==> config.mk <==
export PLATFORM = asap7
export DESIGN_NAME = pkt_rr_arbiter
export DESIGN_NICKNAME = d
export VERILOG_FILES = /design/src/rtl/pkt_rr_arbiter_pkg.sv /design/src/rtl/pkt_frame_tracker.sv /design/src/rtl/pkt_rr_arbiter.sv
export SDC_FILE = /design/constraint.sdc
export NUM_CORES = 1
export LEC_CHECK = 0
export BUFFER_PORTS_ARGS = -buffer_cell BUFx3_ASAP7_75t_R
export CORE_ASPECT_RATIO = 1.1
export CORE_MARGIN = 2
export CORE_UTILIZATION = 35
export CORNER = TC
export CTS_BUF_LIST = BUFx4_ASAP7_75t_R BUFx8_ASAP7_75t_R BUFx16f_ASAP7_75t_R
export CTS_CLUSTER_SIZE = 14
export DETAILED_ROUTE_END_ITERATION = 8
export MAX_ROUTING_LAYER = M5
export PLACE_DENSITY_LB_ADDON = 0.25
export SLEW_MARGIN = 0
export SYNTH_ARGS = -nofsm -noshare
export SYNTH_HDL_FRONTEND = slang
export SYNTH_SLANG_ARGS = --single-unit
==> constraint.sdc <==
# times in ps, capacitances in fF
create_clock -name clk -period 460 [get_ports clk]
set_input_delay 92 -clock clk [delete_from_list [all_inputs] [get_ports clk]]
set_output_delay 92 -clock clk [all_outputs]
set_load 2 [all_outputs]
==> src/rtl/pkt_rr_arbiter_pkg.sv <==
// Shared widths, frame-tracking state encoding and the framing rule for packet streams.
// A word carrying any non-zero ctrl bit marks a packet boundary (start or end).
package pkt_rr_arbiter_pkg;

    localparam int unsigned PKT_DATA_W = 64;
    localparam int unsigned PKT_CTRL_W = 8;
    localparam int unsigned PKT_CNT_W  = 16;
    localparam int unsigned CTRL_MAX_W = 32;

    typedef enum logic [1:0] {
        ST_IDLE = 2'd0,
        ST_HDR  = 2'd1,
        ST_BODY = 2'd2
    } frame_state_e;

    // Callers zero-extend their ctrl field; zero-extension does not change the OR.
    function automatic logic is_ctrl_word(input logic [CTRL_MAX_W-1:0] ctrl);
        return |ctrl;
    endfunction

endpackage

==> src/rtl/pkt_frame_tracker.sv <==
// Follows one stream's accepted words through header and body, flags the packet end
// and latches a sticky error when a header-phase word arrives with ctrl==0 before any start word.
module pkt_frame_tracker
    import pkt_rr_arbiter_pkg::*;
#(
    parameter int unsigned CTRL_WIDTH = PKT_CTRL_W
) (
    input  logic                  clk,
    input  logic                  rst,
    input  logic                  i_start,
    input  logic                  i_valid,
    input  logic [CTRL_WIDTH-1:0] i_ctrl,
    output frame_state_e          o_state,
    output logic                  o_pkt_end_c,
    output logic                  o_frame_err
);

    logic         w_is_ctrl;
    frame_state_e r_state;
    logic         r_start_seen;
    logic         r_frame_err;

    assign w_is_ctrl   = is_ctrl_word(CTRL_MAX_W'(i_ctrl));
    assign o_pkt_end_c = (r_state == ST_BODY) & i_valid & w_is_ctrl;
    assign o_state     = r_state;
    assign o_frame_err = r_frame_err;

    always_ff @(posedge clk) begin
        if (rst) begin
            r_state      <= ST_IDLE;
            r_start_seen <= 1'b0;
            r_frame_err  <= 1'b0;
        end else begin
            case (r_state)
                ST_IDLE: begin
                    if (i_start) begin
                        r_state      <= ST_HDR;
                        r_start_seen <= 1'b0;
                    end
                end
                ST_HDR: begin
                    if (i_valid) begin
                        if (w_is_ctrl) begin
                            r_start_seen <= 1'b1;
                        end else if (r_start_seen) begin
                            r_state <= ST_BODY;
                        end else begin
                            r_frame_err <= 1'b1;
                        end
                    end
                end
                ST_BODY: begin
                    if (i_valid && w_is_ctrl) begin
                        r_state <= ST_IDLE;
                    end
                end
                default: r_state <= ST_IDLE;
            endcase
        end
    end

endmodule

==> src/rtl/pkt_rr_arbiter.sv <==
// Two-input packet-granular round-robin arbiter: the grant is held for a whole packet,
// the merged stream is registered, and completed packets are counted per input.
module pkt_rr_arbiter
    import pkt_rr_arbiter_pkg::*;
#(
    parameter int unsigned DATA_WIDTH = PKT_DATA_W,
    parameter int unsigned CTRL_WIDTH = PKT_CTRL_W,
    parameter int unsigned CNT_WIDTH  = PKT_CNT_W
) (
    input  logic                  clk,
    input  logic                  rst,
    input  logic                  in0_req,
    input  logic [DATA_WIDTH-1:0] in0_data,
    input  logic [CTRL_WIDTH-1:0] in0_ctrl,
    input  logic                  in0_wr,
    output logic                  in0_rdy,
    input  logic                  in1_req,
    input  logic [DATA_WIDTH-1:0] in1_data,
    input  logic [CTRL_WIDTH-1:0] in1_ctrl,
    input  logic                  in1_wr,
    output logic                  in1_rdy,
    output logic [DATA_WIDTH-1:0] out_data,
    output logic [CTRL_WIDTH-1:0] out_ctrl,
    output logic                  out_wr,
    input  logic                  out_rdy,
    output logic [CNT_WIDTH-1:0]  pkt_cnt0,
    output logic [CNT_WIDTH-1:0]  pkt_cnt1,
    output logic [1:0]            grant,
    output logic                  frame_err
);

    logic                  w_acc0;
    logic                  w_acc1;
    logic                  w_acc;
    logic                  w_start;
    logic                  w_pkt_end;
    logic [DATA_WIDTH-1:0] w_sel_data;
    logic [CTRL_WIDTH-1:0] w_sel_ctrl;
    frame_state_e          w_state;

    logic [1:0]            r_grant;
    logic                  r_prio;
    logic [CNT_WIDTH-1:0]  r_cnt0;
    logic [CNT_WIDTH-1:0]  r_cnt1;
    logic                  r_out_wr;
    logic [DATA_WIDTH-1:0] r_out_data;
    logic [CTRL_WIDTH-1:0] r_out_ctrl;

    // Only the owner may write, and only while downstream can take the word.
    assign in0_rdy    = r_grant[0] & out_rdy;
    assign in1_rdy    = r_grant[1] & out_rdy;
    assign w_acc0     = in0_wr & in0_rdy;
    assign w_acc1     = in1_wr & in1_rdy;
    assign w_acc      = w_acc0 | w_acc1;
    assign w_sel_data = r_grant[1] ? in1_data : in0_data;
    assign w_sel_ctrl = r_grant[1] ? in1_ctrl : in0_ctrl;
    assign w_start    = (w_state == ST_IDLE) & (in0_req | in1_req);

    pkt_frame_tracker #(
        .CTRL_WIDTH (CTRL_WIDTH)
    ) u_frame (
        .clk         (clk),
        .rst         (rst),
        .i_start     (w_start),
        .i_valid     (w_acc),
        .i_ctrl      (w_sel_ctrl),
        .o_state     (w_state),
        .o_pkt_end_c (w_pkt_end),
        .o_frame_err (frame_err)
    );

    // Arbitration happens only between packets; the finishing owner hands priority over.
    always_ff @(posedge clk) begin
        if (rst) begin
            r_grant <= 2'b00;
            r_prio  <= 1'b0;
            r_cnt0  <= '0;
            r_cnt1  <= '0;
        end else if (w_start) begin
            if (in0_req && (!in1_req || !r_prio)) begin
                r_grant <= 2'b01;
            end else begin
                r_grant <= 2'b10;
            end
        end else if (w_pkt_end) begin
            r_grant <= 2'b00;
            r_prio  <= r_grant[0];
            if (r_grant[0]) begin
                r_cnt0 <= r_cnt0 + CNT_WIDTH'(1);
            end else begin
                r_cnt1 <= r_cnt1 + CNT_WIDTH'(1);
            end
        end
    end

    always_ff @(posedge clk) begin
        if (rst) begin
            r_out_wr   <= 1'b0;
            r_out_data <= '0;
            r_out_ctrl <= '0;
        end else begin
            r_out_wr <= w_acc;
            if (w_acc) begin
                r_out_data <= w_sel_data;
                r_out_ctrl <= w_sel_ctrl;
            end
        end
    end

    assign out_wr   = r_out_wr;
    assign out_data = r_out_data;
    assign out_ctrl = r_out_ctrl;
    assign pkt_cnt0 = r_cnt0;
    assign pkt_cnt1 = r_cnt1;
    assign grant    = r_grant;

endmodule
---- Word-level counts from Yosys, hierarchy flattened ----
Cells that the tools add are included.
word-level totals
  flip-flop bits (word level) ............. 112
  input bits .............................. 151
  output and inout bits ................... 110
  logic and storage cells ................. 63
cells by class
  add/subtract/negate cells ............... 2
  equality and inequality tests ........... 8
  mux-type cells .......................... 15
  bitwise gates (word level) .............. 13
  reduce and logical (&&, ||, !) cells .... 15
operators by type and width
  cell                     count
  $mux W64                 1
  $add A16 B1 Y16 const B  2
  $mux W2                  8
  $mux W8                  1
  $ne A2 B1 Y1 const B     4
  $reduce_and A4 Y1        2
  $reduce_or A8 Y1         1
  $and A1 B1 Y1            7
  $pmux W2 S3              1
  $reduce_and A3 Y1        2
  $reduce_and A5 Y1        1
  $ne A2 B2 Y1 const B     2
  $not A1 Y1               4
  $reduce_bool A2 Y1       2
  $mux W1                  3
  $eq A2 B1 Y1 const B     1
  $eq A2 B2 Y1 const B     1
  $logic_and A1 B1 Y1      2
  $logic_not A1 Y1         2
  $logic_not A2 Y1         1
  $or A1 B1 Y1             2
  $pmux W1 S2              1
  $reduce_and A2 Y1        1
  $logic_or A1 B1 Y1       1

---- Logic depth before layout (Yosys ltp) ----
Gate-level depths: netlist (run 1).
  word-level depth ........................ 7
  mapped depth ............................ 6
  mapped depth without buffers ............ 5

---- By module ----
From an unflattened synthesis (run 1), not the netlist that was laid out.
second synthesis, totals
  cells, all modules ...................... 704
  area total of the unflattened synthesis .. 83.281 µm²
modules (own cells, without submodules)
  module             times used  cells each  area an instance (µm²)  seq. area each (µm²)
  pkt_rr_arbiter     1           677         80.175                  31.493
  pkt_frame_tracker  1           27          3.106                   1.166

---- Worst setup path before layout (run 1) ----
No wires, ideal clock.
  path type ............................... input to register
  start point ............................. in in1_ctrl[1]
  end point ............................... reg r_cnt1[4], in the netlist pkt_cnt1[4]
  library setup time ...................... 20.3 ps
  arrival time ............................ 284.3 ps
  required time ........................... 439.7 ps
  slack ................................... 155.4 ps
  cell stages on the path ................. 6
  buffers on the path ..................... 1
  cell sequence ........................... OR5x1 > OAI21x1 > NAND2x1 > BUFx2 > NAND3x1 > AND3x1
between the ends
  word-level cells in the longest chain between the ends .. 4
ends and longest elaborated chain
  element                      RTL line                  text
  from (decl)                  pkt_rr_arbiter.sv:19      input logic [CTRL_WIDTH-1:0] in1_ctrl,
  $mux W8                      pkt_rr_arbiter.sv:56      assign w_sel_ctrl = r_grant[1] ? in1_ctrl : in0_ctrl;
  $reduce_or A8 Y1             pkt_rr_arbiter_pkg.sv:18  return |ctrl;
  $and A1 B1 Y1                pkt_frame_tracker.sv:24   assign o_pkt_end_c = (r_state == ST_BODY) & i_valid & w_is_ctrl;
  $reduce_and A3 Y1 (no line)  n/a
  to (signal assigned)         pkt_rr_arbiter.sv:91      r_cnt1 <= r_cnt1 + CNT_WIDTH'(1);
  to (decl)                    pkt_rr_arbiter.sv:44      logic [CNT_WIDTH-1:0] r_cnt1;
No other way between the ends.
A chain may end at the register's enable or synchronous reset.

---- Worst setup path in the final report (run 1) ----
  start point ............................. reg r_grant[1], in the netlist grant[1]
  end point ............................... out in1_rdy
between the ends
  word-level cells in the longest chain between the ends .. 1
ends and longest elaborated chain
  element                 RTL line              text
  from (decl)             pkt_rr_arbiter.sv:41  logic [1:0] r_grant;
  from (signal assigned)  pkt_rr_arbiter.sv:75  r_grant <= 2'b00;
  from (signal assigned)  pkt_rr_arbiter.sv:81  r_grant <= 2'b01;
  from (signal assigned)  pkt_rr_arbiter.sv:83  r_grant <= 2'b10;
  $and A1 B1 Y1           pkt_rr_arbiter.sv:51  assign in1_rdy = r_grant[1] & out_rdy;
  to (decl)               pkt_rr_arbiter.sv:21  output logic in1_rdy,
No other way between the ends.

==> results of run 1 <==
[worst paths after layout]
path / from / end / slack, ps / cells after the start
worst max register to register: grant[1] / pkt_cnt1[15] / 86 / 6
worst min register to register: pkt_cnt1[10] / pkt_cnt1[10] / 56 / 1
worst max-delay path: grant[1] / in1_rdy / 27 / 4
worst min-delay path: out_rdy / out_wr / 46 / 2
[cell usage in the layout, fill, tap and decap left out, types with 14 or more instances in the layout]
cell / n
AND2x2: 80
AO21x1: 86
OR3x1: 95
NOR2x1: 17
BUFx3: 270
AO31x2: 14
DFFHQNx1: 111
INVx1: 117
AND3x1: 18
OA211x2: 73
[per-layer routing]
| metal | routed length (µm) | up-vias |
|---|---|---|
| M7 | 0 | - |
| M6 | 0 | 0 |
| M5 | 246 | 0 |
| M4 | 280 | 191 |
| M3 | 1060 | 482 |
| M2 | 1060 | 3890 |
| M1 | - | 3044 |
[cell families (layout without fill, tap and decap cells)]
family                 after synthesis  in the layout
buffers and inverters              181            409
and+or+nand+nor                    262            262
DFF                                112            112
AOI/OAI and AO/OA                  199            199
[sequential cells by signal, indices dropped and copies added, names as in the netlist]
name and count:
pkt_cnt1 16, r_prio 1, grant 2, pkt_cnt0 16
out_data 64, u_frame.r_start_seen 1, out_ctrl 8, u_frame.o_frame_err 1
out_wr 1, u_frame.o_state 2
[worst max-delay path, cell delays in order, from the launching register on]
cell and delay [ps]:
DFFHQNx2 104, INVx2 40, BUFx3 63, AND2x2 34
BUFx3 19
[where the power goes]
part	internal [mW]	switching, mW
registers	0.305	0.00535
clock network	0.0718	0.105
logic	0.0863	0.0662
total	0.463	0.177
[metrics by stage]
step | power (mW) | cell area [µm²] | util, % | instances
2_1_floorplan | 0.420 | 89.4 | - | 754
3_3_place_gp | 0.477 | 112 | 45.0 | 1088
3_5_place_dp | 0.477 | 112 | 45.0 | 1088
4_1_cts | 0.643 | 115 | 45.9 | 1104
5_1_grt | 0.658 | 115 | 45.9 | 1104
6_report | 0.639 | 115 | 45.9 | 1104
[cell type report]
| cell class | instances | share of cell area, % |
|---|---|---|
| Multi-Input combinational cell | 461 | 40.9 |
| Sequential cell | 112 | 28.5 |
| Timing Repair Buffer | 272 | 20.8 |
| Inverter | 121 | 4.66 |
| Tap cell | 122 | 3.10 |
| Clock buffer | 12 | 1.39 |
| Clock inverter | 4 | 0.610 |
==> impl_metrics.ini, run 1 <==
[final_layout]
drive_gt1_share_pct = 48.5
insertedDiodeCount = 0
fillers = 1408
multi_input_area_um2 = 47.0
areaGrowthSynthToFinish_pct = 28.4
nets = 1128
regArea_um2 = 32.7

[sta]
rsz0062_at_grt = false
clock_skew_ps = 5.14
tightest_slew_ps = 150
setup_violations = 0
setup_slack_ps = 26.7
holdWs_ps = 46.1
final_hold_viol_count = 0
fin_setup_tns_ps = 0
max_freq_mhz = 2310
post-route-period-util_pct = 94.2
finalMaxSlewViolations = 0
maxSlewHeadroom_pct = 53.0
fin_crit_ps = 433

[placed_design]
port_buffers = 260
hpwl_um = 2000
preCtsSetupSlack_ps = 85.9
place_congestion = 0.608

[yosys]
synth.most_common_cell = INVx1
ys_ff_latch = 112
synth_common_cells = INVx1 (120), DFFHQNx1 (112), OR3x1 (95), AO21x1 (86), AND2x2 (80)
synth_area_um2 = 89.4
synth_comb_area_leader = simple AND/OR/NAND/NOR gates
synth_top_area_cell = DFFHQNx1
yosys.area_share.adder_pct = 0
synth-xor-area-share_pct = 0
synth-main-ff-cell = DFFHQNx1
async_reset_ff_share_pct = 0
syn_inst = 754
synth-seq-area-share_pct = 36.5
synth_top_area_share_pct = 36.5
yosys.area_share.simple_pct = 27.0
synth.avg_cell_area_um2 = 0.119
synth_warnings = 1
syn-num-nets = 905
ys_types = 33
synth_area_leaders = DFFHQNx1 (37%), OA211x2 (9.5%), OR3x1 (9.3%)
synth-compound-area-share_pct = 25.5

[floorplan]
die-area_um2 = 399
start_util_pct = 35.8
die_w_um = 19.2
io-pin-count = 261
rows = 61
die_h_um = 20.8
core_um2 = 250

[cts]
cts_num_sinks = 112
cts.clk_slew.worst_paths_ps = 34
cts_root_buf = BUFx4
clock_latency_ps = 68
ctsLongestPathBuffers = 2
cts_buffers = 9
cts_tree = done
post-cts-setup-buffer-count = 0
cts_resized = 0
htreeDepth = 3
cts_hold_repair.buffers = 0

[status]
status = completed

[flow_run]
drv_cap = 0

[worst_setup_path]
worst_ep_arrival_time_ps = 341
critical_path_class = flop to output port
cp_max_fo = 49
cp-end-kind = output port
critPathLaunchType = flop
required_ps = 368

[grt]
grt_most_used_layer = M2
grt_max_degree = 57
grtUsageTotal_pct = 9.89
grt_util_m2_pct = 17.7
grt-ovfl-total = 0
m3_usage_pct = 12.8
grt_pass1_vias = 7036
grt_pass1_wl_um = 3870
grt_util_m4_pct = 2.95

[route]
vias_per_cell = 6.89
drc = 0
drt-total-wl_um = 2650
drt-initial-drc-count = 192
drt_first_pass_iters = 4
wl_per_cell_um = 2.40
vias = 7607
ant_nets = 0

[power]
leakagePower_nw = 113
power_density_mw_per_mm2 = 5570
worst_ir_drop_vdd_uv = 1430

[worst_hold_path]
hp-class = input port to flop
(Power assumes the default switching activity.)
==> inputs of run 2 (changes only) <==
--- a/config.mk
+++ b/config.mk
@@ -6,7 +6,7 @@
 export NUM_CORES = 1
 export LEC_CHECK = 0
 export BUFFER_PORTS_ARGS = -buffer_cell BUFx3_ASAP7_75t_R
-export CORE_ASPECT_RATIO = 1.1
+export CORE_ASPECT_RATIO = 0.75
 export CORE_MARGIN = 2
 export CORE_UTILIZATION = 35
 export CORNER = TC
==> impl_metrics.ini, run 2 (synthesis gave the netlist of run 1 again) <==
[final_layout]
stdcell_area_um2 = 114
areaGrowthSynthToFinish_pct = 27.4
final_cell_mix = BUFx3 (264), INVx1 (117), DFFHQNx1 (111), OR3x1 (95), AO21x1 (86)
insertedDiodeCount = 0
drive_gt1_share_pct = 48.3
largest_register_ffs = 64
final_common_cell = BUFx3
multi_input_area_um2 = 47.0
final_util_pct = 46.0
fillers = 1337
regArea_um2 = 32.7
nets = 1125

[cts]
cts_root_buf = BUFx4
clock_latency_ps = 69
post-cts-setup-buffer-count = 0
cts_num_sinks = 112
cts_resized = 0
cts.clk_slew.worst_paths_ps = 32
cts_tree = done
cts_hold_repair.buffers = 0
cts_buffers = 9
ctsLongestPathBuffers = 2
htreeDepth = 3

[sta]
maxSlewHeadroom_pct = 51.7
fin_crit_ps = 406
fin_setup_tns_ps = 0
max_freq_mhz = 2460
clock_skew_ps = 4.77
finalMaxSlewViolations = 0
setup_violations = 0
tightest_slew_ps = 154
final_hold_viol_count = 0
post-route-period-util_pct = 88.3
rsz0062_at_grt = false

[power]
finalPower_uw = 631
power_density_mw_per_mm2 = 5540
leakagePower_nw = 113
worst_ir_drop_vdd_uv = 2420

[floorplan]
core_um2 = 248
die-area_um2 = 401
die_w_um = 22.5
rows = 50
die_h_um = 17.8
io-pin-count = 261
start_util_pct = 36.1

[grt]
grt_most_used_layer = M2
grt_util_m4_pct = 3.89
grt_max_degree = 76
grt-ovfl-total = 0
grt_util_m2_pct = 19.5
grtUsageTotal_pct = 10.4
grt_pass1_vias = 6887
m3_usage_pct = 12.5
grt_pass1_wl_um = 4070

[route]
drc = 0
vias = 7698
drt-total-wl_um = 2790
vias_per_cell = 7.13
ant_nets = 0
drt_first_pass_iters = 3
drt-initial-drc-count = 272
wl_per_cell_um = 2.58

[flow_run]
drv_cap = 0

[placed_design]
place_area_um2 = 112
hpwl_um = 2090
place_congestion = 0.633
port_buffers = 260

[worst_setup_path]
critPathLaunchType = flop
cp-end-kind = output port
worst_ep_arrival_time_ps = 314
critical_path_class = flop to output port
required_ps = 368
cp_max_fo = 20

[status]
status = completed

[worst_hold_path]
hp-class = input port to flop
-- run 2: cell types whose count changed in the layout (fill, tap and decap cells not counted), sizes merged --
cell	before	now
BUF	284	281
-- run 2: critical path, stage by stage, from the launching register on --
cell and delay (ps):
DFFHQNx2 99, INVx2 47, BUFx3 46, AND2x2 27, BUFx3 19
-- run 2: where the power goes --
part	total [mW]	switching, mW	internal, mW
registers	0.310	0.00506	0.305
logic	0.154	0.0679	0.0865
clock network	0.167	0.100	0.0667
-- run 2: final cells by class --
class / count / area share, %
clock buffer: 12 / 1.33
timing repair buffer: 269 / 21.0
tap: 100 / 2.56
inverter: 121 / 4.70
sequential: 112 / 28.7
multi-input combinational: 461 / 41.2
clock inverter: 4 / 0.525
-- run 2: per-stage QoR --
stage | cells | setup WS (ps) | hold WS (ps)
floorplan | 754 | 155 | 54.6
global placement | 1063 | 96.4 | 56.8
detailed placement | 1063 | 91.2 | 57.1
CTS | 1079 | 49.9 | 41.3
global route | 1079 | 34.7 | 38.7
finish | 1079 | 54.0 | 44.2
-- run 2: worst paths after layout --
| check | from | slack, ps | depth (start not counted) | end |
|---|---|---|---|---|
| worst max-delay path | grant[1] | 54 | 4 | in1_rdy |
| worst min-delay path | out_rdy | 44 | 2 | out_wr |
| worst max register to register | grant[1] | 75 | 5 | out_data[24] |
| worst min register to register | pkt_cnt1[10] | 55 | 1 | pkt_cnt1[10] |
-- run 2: layer usage --
metal	vias up	wire length (µm)
M1	3038	-
M2	3975	1180
M3	512	1050
M4	173	322
M5	0	235
M6	0	0
M7	-	0
==> inputs of run 3 (changes only) <==
--- a/config.mk
+++ b/config.mk
@@ -8,7 +8,7 @@
 export BUFFER_PORTS_ARGS = -buffer_cell BUFx3_ASAP7_75t_R
 export CORE_ASPECT_RATIO = 0.75
 export CORE_MARGIN = 2
-export CORE_UTILIZATION = 35
+export CORE_UTILIZATION = 55
 export CORNER = TC
 export CTS_BUF_LIST = BUFx4_ASAP7_75t_R BUFx8_ASAP7_75t_R BUFx16f_ASAP7_75t_R
 export CTS_CLUSTER_SIZE = 14
==> impl_metrics.ini, run 3 (synthesis gave the netlist of run 1 again) <==
[status]
status = completed

[route]
drt-initial-drc-count = 341
drt-total-wl_um = 2540
drt_first_pass_iters = 4
wl_m3_um = 1020
vias = 7877
dr_wl_m4_um = 387
drt-m2-wl_um = 945
drc = 0
wl_per_cell_um = 2.40
ant_nets = 0
vias_per_cell = 7.44

[grt]
grt_max_degree = 60
grt_util_m2_pct = 24.4
m3_usage_pct = 17.8
grt_most_used_layer = M2
grt_pass1_wl_um = 3800
grt-ovfl-total = 0
grtUsageTotal_pct = 13.7
grt_pass1_vias = 7026
grt_util_m4_pct = 5.19

[floorplan]
core_um2 = 158
start_util_pct = 56.6
io-pin-count = 261
die-area_um2 = 282
die_w_um = 18.7
rows = 40
die_h_um = 15.0

[final_layout]
final_cell_mix = BUFx3 (268), INVx1 (117), DFFHQNx1 (111), OR3x1 (95), AO21x1 (86)
final_common_cell = BUFx3
largest_register_ffs = 64
insertedDiodeCount = 0
final_util_pct = 71.5
drive_gt1_share_pct = 48.3
areaGrowthSynthToFinish_pct = 26.4
nets = 1126

[worst_setup_path]
required_ps = 515
worst_ep_arrival_time_ps = 420
cp-end-kind = flop
rrSetupSlack_ps = 95
critPathLaunchType = flop
slowest_delay_ps = 81
cp_max_fo = 51
critPathSlowestCell = DFFHQNx2
timing.rr.start = grant[1]
timing.rr.end = out_ctrl[0]
path_buf_inv = 2
critical_path_class = flop to flop
rr_worst_depth = 5
cp_top_family = buffers and inverters
path_cells = INVx2, AO22x1, AND2x2, BUFx6f, OA211x2

[placed_design]
hpwl_um = 1950
place_congestion = 0.615
port_buffers = 260
preCtsSetupSlack_ps = 100

[cts]
ctsLongestPathBuffers = 2
cts_root_buf = BUFx4
cts_num_sinks = 112
cts_buffers = 9
cts.clk_slew.worst_paths_ps = 31
post-cts-setup-buffer-count = 0
cts_resized = 0
cts_tree = done
clock_latency_ps = 68
htreeDepth = 3
cts_hold_repair.buffers = 0

[sta]
max_freq_mhz = 2740
final_hold_viol_count = 0
holdWs_ps = 44.8
setup_violations = 0
tightest_slew_ps = 183
fin_setup_tns_ps = 0
finalMaxSlewViolations = 0
clock_skew_ps = 4.63
setup_slack_ps = 94.6
rsz0062_at_grt = false
maxSlewHeadroom_pct = 42.9
fin_crit_ps = 365
post-route-period-util_pct = 79.4

[power]
p_comb_share_pct = 24.2
power_density_mw_per_mm2 = 5590
internal_power_uw = 465
pwr-share-clk_pct = 26.8
switching_share_pct = 26.3
finalPower_uw = 632
switchingPower_uw = 167
power_frac_seq_pct = 48.9
leakagePower_nw = 113
worst_ir_drop_vdd_uv = 2220

[worst_hold_path]
hold_end = out_wr
hp-class = input port to flop
min_from = out_rdy
min_path_cells = 2

[flow_run]
drv_cap = 0
run 3: how the worst max path moves through the flow:
stage	startpoint	endpoint	depth (start not counted)
floorplan	in1_ctrl[1]	pkt_cnt1[4]	6
global placement	grant[1]	pkt_cnt0[12]	6
detailed placement	grant[1]	pkt_cnt0[12]	6
CTS	grant[1]	pkt_cnt0[12]	6
global route	grant[1]	out_ctrl[3]	5
finish	grant[1]	out_ctrl[0]	5
run 3: stage by stage:
step,cell area (µm²),instances
final,113,1059
after global routing,113,1059
after CTS,113,1059
after detailed placement,111,1044
after global placement,111,1044
after floorplan,89.4,754
run 3: final cells by class:
| cell class | count | area, µm² |
|---|---|---|
| Clock buffer | 12 | 1.74 |
| Clock inverter | 3 | 0.219 |
| Fill cell | 908 | 45.0 |
| Inverter | 121 | 5.35 |
| Multi-Input combinational cell | 461 | 47.0 |
| Sequential cell | 112 | 32.7 |
| Tap cell | 80 | 2.33 |
| Timing Repair Buffer | 270 | 23.7 |
run 3: power by group through the flow:
stage / combinational [mW] / clock, mW / sequential (mW)
2_1_floorplan: 0.0981 / 0 / 0.321
3_3_place_gp: 0.153 / 0 / 0.322
3_5_place_dp: 0.153 / 0 / 0.322
4_1_cts: 0.154 / 0.170 / 0.309
5_1_grt: 0.160 / 0.178 / 0.310
6_report: 0.153 / 0.170 / 0.309
run 3: metal layers:
metal	vias to the layer above	part of all wire, %
M1	3039	-
M2	4041	37
M3	646	40
M4	151	15
M5	0	7.3
M6	0	0
M7	-	0
run 3: worst reg2reg max path, stage by stage (launching register included):
cell and delay [ps]:
DFFHQNx2 81, INVx2 49, AO22x1 55, AND2x2 61
BUFx6f 53, OA211x2 56
